`config.mk`:
```
export PLATFORM = ihp-sg13g2
export DESIGN_NAME = flick_scheduler
export DESIGN_NICKNAME = d
export VERILOG_FILES = /design/src/rtl/flasher_pkg.sv /design/src/rtl/rr_arbiter.sv /design/src/rtl/flick_scheduler.sv
export SDC_FILE = /design/constraint.sdc
export NUM_CORES = 1
export LEC_CHECK = 0
export BUFFER_PORTS_ARGS = -buffer_cell sg13g2_buf_2
export CORE_AREA = 25 25 101 104
export CTS_CLUSTER_DIAMETER = 50
export CTS_CLUSTER_SIZE = 5
export DETAILED_ROUTE_END_ITERATION = 8
export DIE_AREA = 0 0 126 129
export GPL_ROUTABILITY_DRIVEN = 0
export PLACE_DENSITY = 0.53
export SYNTH_ARGS = -nofsm -noshare
export SYNTH_HDL_FRONTEND = slang
export SYNTH_SLANG_ARGS = --single-unit
```
`constraint.sdc`:
```
create_clock -name clk -period 1.15 [get_ports clk]
set_input_delay 0 -clock clk [delete_from_list [all_inputs] [get_ports clk]]
set_output_delay 0 -clock clk [all_outputs]
set_load 0.02 [all_outputs]
```
`src/rtl/flasher_pkg.sv`:
```
// Shared types and defaults for the bound_flasher front-end scheduler.
package flasher_pkg;

   localparam int LED_W             = 16;
   localparam int DEF_NUM_REQ       = 4;
   localparam int DEF_HOLD_CYCLES   = 3;
   localparam int DEF_START_TIMEOUT = 8;
   localparam int DEF_IDLE_GAP      = 2;

   typedef enum logic [1:0] {
      IDLE  = 2'd0,
      FLICK = 2'd1,
      RUN   = 2'd2,
      GAP   = 2'd3
   } fs_state_t;

   // Sizes the shared down-counter so it holds the longest of the three phases.
   function automatic int max3(input int a, input int b, input int c);
      int m;
      m = (a > b) ? a : b;
      return (m > c) ? m : c;
   endfunction

endpackage

```
`src/rtl/rr_arbiter.sv`:
```
// Combinational round-robin picker: lowest requesting index at or after ptr, wrapping.
module rr_arbiter #(
   parameter int NUM_REQ = 4
) (
   input  logic [NUM_REQ-1:0]         req,
   input  logic [$clog2(NUM_REQ)-1:0] ptr,
   output logic [NUM_REQ-1:0]         gnt
);

   localparam int PTR_W = $clog2(NUM_REQ);

   logic             w_found;
   logic [PTR_W-1:0] w_sel;

   always_comb begin
      gnt     = '0;
      w_found = 1'b0;
      w_sel   = '0;
      for (int i = 0; i < NUM_REQ; i++) begin
         w_sel = PTR_W'((int'(ptr) + i) % NUM_REQ);
         if (!w_found && req[w_sel]) begin
            gnt[w_sel] = 1'b1;
            w_found    = 1'b1;
         end
      end
   end

endmodule

```
`src/rtl/flick_scheduler.sv`:
```
// Shares one bound_flasher between NUM_REQ requesters: arbitrates, issues a fixed-width
// flick pulse, then tracks led_state until the sequence returns to all-off.
module flick_scheduler
   import flasher_pkg::*;
#(
   parameter int NUM_REQ       = DEF_NUM_REQ,
   parameter int HOLD_CYCLES   = DEF_HOLD_CYCLES,
   parameter int START_TIMEOUT = DEF_START_TIMEOUT,
   parameter int IDLE_GAP      = DEF_IDLE_GAP
) (
   input  logic               clk,
   input  logic               rst_n,
   input  logic [NUM_REQ-1:0] req,
   input  logic [LED_W-1:0]   led_state,
   output logic               flick,
   output logic [NUM_REQ-1:0] grant,
   output logic [NUM_REQ-1:0] done,
   output logic               err,
   output logic               busy
);

   localparam int PTR_W = $clog2(NUM_REQ);
   localparam int CNT_W = $clog2(max3(HOLD_CYCLES, START_TIMEOUT, IDLE_GAP) + 1);

   localparam logic [CNT_W-1:0] LD_HOLD = CNT_W'(HOLD_CYCLES - 1);
   localparam logic [CNT_W-1:0] LD_RUN  = CNT_W'(START_TIMEOUT - 1);
   localparam logic [CNT_W-1:0] LD_GAP  = CNT_W'(IDLE_GAP);

   fs_state_t          r_state;
   logic [PTR_W-1:0]   r_ptr;
   logic [CNT_W-1:0]   r_cnt;
   logic               r_seen_on;
   logic               r_flick;
   logic [NUM_REQ-1:0] r_grant;
   logic [NUM_REQ-1:0] r_done;
   logic               r_err;
   logic               r_busy;

   logic [NUM_REQ-1:0] w_gnt;
   logic [PTR_W-1:0]   w_win;
   logic [PTR_W-1:0]   w_ptr_nxt;
   logic               w_led_on;
   logic               w_seen_nxt;

   rr_arbiter #(
      .NUM_REQ (NUM_REQ)
   ) u_arb (
      .req (req),
      .ptr (r_ptr),
      .gnt (w_gnt)
   );

   assign w_led_on   = |led_state;
   assign w_seen_nxt = r_seen_on | w_led_on;

   always_comb begin
      w_win = '0;
      for (int i = 0; i < NUM_REQ; i++) begin
         if (w_gnt[i]) w_win = PTR_W'(i);
      end
      w_ptr_nxt = (w_win == PTR_W'(NUM_REQ - 1)) ? '0 : w_win + PTR_W'(1);
   end

   always_ff @(posedge clk or negedge rst_n) begin
      if (!rst_n) begin
         r_state   <= IDLE;
         r_ptr     <= '0;
         r_cnt     <= '0;
         r_seen_on <= 1'b0;
         r_flick   <= 1'b0;
         r_grant   <= '0;
         r_done    <= '0;
         r_err     <= 1'b0;
         r_busy    <= 1'b0;
      end else begin
         r_done <= '0;
         r_err  <= 1'b0;
         case (r_state)
            IDLE: begin
               // A flasher still mid-sequence would misread a new flick, so wait for rest.
               if ((|req) && !w_led_on) begin
                  r_state   <= FLICK;
                  r_grant   <= w_gnt;
                  r_ptr     <= w_ptr_nxt;
                  r_flick   <= 1'b1;
                  r_busy    <= 1'b1;
                  r_seen_on <= 1'b0;
                  r_cnt     <= LD_HOLD;
               end
            end
            FLICK: begin
               r_seen_on <= w_seen_nxt;
               if (r_cnt == '0) begin
                  r_state <= RUN;
                  r_flick <= 1'b0;
                  r_cnt   <= LD_RUN;
               end else begin
                  r_cnt <= r_cnt - CNT_W'(1);
               end
            end
            RUN: begin
               if (r_seen_on && !w_led_on) begin
                  r_done    <= r_grant;
                  r_grant   <= '0;
                  r_seen_on <= 1'b0;
                  r_state   <= GAP;
                  r_cnt     <= LD_GAP;
               end else if ((r_cnt == '0) && !w_seen_nxt) begin
                  r_err     <= 1'b1;
                  r_grant   <= '0;
                  r_seen_on <= 1'b0;
                  r_state   <= GAP;
                  r_cnt     <= LD_GAP;
               end else begin
                  r_seen_on <= w_seen_nxt;
                  if (r_cnt != '0) r_cnt <= r_cnt - CNT_W'(1);
               end
            end
            GAP: begin
               if (r_cnt == '0) begin
                  r_state <= IDLE;
                  r_busy  <= 1'b0;
               end else begin
                  r_cnt <= r_cnt - CNT_W'(1);
               end
            end
            default: r_state <= IDLE;
         endcase
      end
   end

   assign flick = r_flick;
   assign grant = r_grant;
   assign done  = r_done;
   assign err   = r_err;
   assign busy  = r_busy;

endmodule

```
==> impl_metrics.tcl <==
set metrics [dict create \
    cp-end-kind "flop" \
    critical-path-slowest-cell "or4_1" \
    drt-vias-per-instance 6.22 \
    placed_cell_area_sq_mm 0.00226 \
    synth_nets 137 \
    netlist_instances 115 \
    grt_max_degree 9 \
    cp.depth 6 \
    grt_pass1_vias 1019 \
    drv_fanout 0 \
    clock_latency_ns 0.19 \
    dp_slack_ns 0.0269 \
    grt_first_pass_wirelength_um 6490 \
    initial_core_util_pct 34.5 \
    period_needed_ns 1.03 \
    drc 0 \
    overflow 0 \
    synth_top_area_share_pct 49.9 \
    fin_setup_tns_ns 0 \
    cp-startpoint "r_cnt[0]$_DFFE_PN0P_" \
    r2r_start "r_cnt[0]$_DFFE_PN0P_" \
    cts_made_buffers 5 \
    crit_fanout 5 \
    drive_gt1_share_pct 31.0 \
    taps 0 \
    synth.area.top_cells "dfrbpq_1 (50%), nor4_2 (6.7%), o21ai_1 (5.5%)" \
    synth_xor_area_share_pct 1.48 \
    drt-initial-drc-count 29 \
    core_area_sq_mm 0.00570 \
    crit_end "grant[3]$_DFFE_PN0P_" \
    yosysWarnings 1 \
    synthMuxAreaShare_pct 1.85 \
    slew_viol_final 0 \
    ant_nets 0 \
    vias 964 \
    path_class "flop to flop" \
    synth_seq_area_share_pct 49.9 \
    io_pins 33 \
    post-route-util_pct 41.2 \
    synth_comb_area_leader "simple AND/OR/NAND/NOR gates" \
    first_pass_iters 4 \
    powerDensity_mw_per_mm2 556 \
    antenna_found_initial 0 \
    synth_area_leader_cell "dfrbpq_1" \
    r2r_slack_ns 0.12 \
    max_stage_delay_ns 0.24 \
    maxCapViolations 0 \
    crit_chain "or4_1 > a22oi_1 > nand3_1 > buf_4 > a22oi_1 > inv_1" \
    synth_area_per_cell_sq_um 17.1 \
    rsz0062_at_grt "false" \
    fmax_mhz 967 \
    p_leak_uw 0.218 \
    path_buf_inv 2 \
    r2r_end "grant[3]$_DFFE_PN0P_" \
    die_h_um 129 \
    report.final.setup_viol 0 \
    finalHoldViolCount 0 \
    cts_htree_levels 2 \
    total_power_uw 1300 \
    wl_per_cell_um 26.8 \
    vdd_drop_max_uv 3410 \
    postCtsHoldBufs 0 \
    root_buffer "buf_4" \
    critPathRequiredTime_ns 1.23 \
    clk_path_buf_depth 2 \
    register_area_sq_um 980 \
    ys_ff_latch 20 \
    area_delta_synth_final_pct 19.5 \
    yosys.area_share.simple_pct 25.0 \
    synth.distinct_cells 29 \
    worst_slack_ns 0.116 \
    critPathLaunchType "flop" \
    clkTransAtPathRegs_ns 0.04 \
    fin_crit_sh_pct 89.9 \
    fillers 369 \
    die-area_sq_mm 0.0163 \
    die_x_um 126 \
    syn-cell-area_sq_mm 0.00196 \
    n_antenna_cell 0 \
    crit_arrival_ns 1.11 \
    grt_usage_pct 3.77 \
    routed_wirelength_um 4160 \
    cts.sinks 20 \
    tritoncts "done" \
    max-slew-margin-rel_pct 88.6 \
    port_buffers 32 \
    multi_input_area_sq_um 896 \
    synth_compound_area_share_pct 17.4 \
    reg2reg_depth 6 \
    worst_pin_slew_ns 0.287 \
    finClkSkew_ns 0.00420 \
    final_design_area_no_fill_sq_mm 0.00235 \
    path_delay_family "simple AND/OR/NAND/NOR gates" \
    cpMostUsedCell "a22oi_1" \
    status "complete, no violations" \
    final_nets 179 \
    rows 20 \
    hpwl_um 3330 \
    hold_path_class "primary input to flop" \
]
## final cells by class
cell class              instances  area share (%)
clock buffers                   5            3.09
inverters                      10            2.32
multi-input cells              82            38.2
flip-flops and latches         20            41.8
repair buffers                 38            14.6
## cells by family (layout without fill, tap and decap cells)
group                  count (synthesis)  after routing
AND/OR/NAND/NOR                       45             45
multiplexers                           2              2
flip-flops                            20             20
buffers and inverters                 13             53
XOR/XNOR                               2              2
AO/OA/AOI/OAI                         33             33
## cells in the mapped netlist
master	count
nor3_2	1
mux2_1	2
and2_1	7
and4_1	2
nor2b_1	2
a21oi_1	10
nor4_2	6
nand2_1	9
a21oi_2	1
xor2_1	1
nand2b_1	2
buf_4	1
buf_2	2
a221oi_1	3
a21o_1	4
nand3_1	2
nor4_1	1
nand2_2	1
nand4_1	1
or4_1	1
nor2_1	6
and3_1	1
a22oi_1	3
or2_1	2
o21ai_1	12
xnor2_1	1
nor3_1	1
inv_1	10
dfrbpq_1	20
## cell usage in the layout, fill, tap and decap left out
cell type	netlist	layout
buf_4	1	6
a22oi_1	3	3
dfrbpq_1	20	20
and3_1	1	1
a221oi_1	3	3
nand3_1	2	2
or2_1	2	2
nand2_2	1	1
nor3_1	1	1
nand2_1	9	9
nor2b_1	2	2
nor4_2	6	6
xor2_1	1	1
nor3_2	1	1
nor4_1	1	1
and4_1	2	2
o21ai_1	12	12
nor2_1	6	6
a21oi_2	1	1
nand4_1	1	1
buf_2	2	33
or4_1	1	1
and2_1	7	7
xnor2_1	1	1
buf_1	0	4
mux2_1	2	2
nand2b_1	2	2
a21o_1	4	4
a21oi_1	10	10
inv_1	10	10
## timing repair
item                       in CTS  in global routing
gates resized for setup         0                  0
setup endpoints to repair       0                  1
setup buffers                   0                  1
## registers in the layout, indices dropped and copies added, names as in the netlist
register and count:
done 4, grant 4, r_cnt 4, r_ptr 2, r_state 2, busy 1
err 1, flick 1, r_seen_on 1
## per-layer routing
metal   GRT usage, %  routed length, um  vias to the layer above  share of wire (%)
Metal1             -                  -                      506                  -
Metal2          8.47               1960                      443                 47
Metal3          6.78               2140                       15                 51
Metal4             0                 62                        0                1.5
Metal5             0                  0                        -                  0
## worst reg2reg max path: cells and delay by family, from the launching register on
kind            cells  stage delay (ns)
compound gates      2             0.21
flops               1             0.22
simple gates        2             0.35
buf+inv             2             0.15
## worst min-delay path by stage
stage / start / slack, ns / cells after the start / end
2_1_floorplan: rst_n / 0.1 / 0 / busy$_DFFE_PN0P_
3_3_place_gp: req[0] / 0.21 / 3 / grant[0]$_DFFE_PN0P_
3_5_place_dp: req[0] / 0.22 / 3 / grant[0]$_DFFE_PN0P_
4_1_cts: req[0] / 0.02 / 3 / grant[0]$_DFFE_PN0P_
5_1_grt: rst_n / 0.03 / 1 / err$_DFF_PN0_
6_report: req[0] / 0.03 / 3 / grant[0]$_DFFE_PN0P_
## report_power, final
group | switching, uW | internal [uW]
Sequential | 6.17 | 925
Clock | 148 | 160
Combinational | 34.1 | 31.3
Total | 189 | 1120
## metrics by stage
| stage | hold slack [ns] | instances |
|---|---|---|
| 2_1_floorplan | 0.0968 | 115 |
| 3_3_place_gp | 0.210 | 149 |
| 3_5_place_dp | 0.223 | 149 |
| 4_1_cts | 0.0239 | 154 |
| 5_1_grt | 0.0316 | 155 |
| 6_report | 0.0347 | 155 |
(Power assumes the default switching activity.)
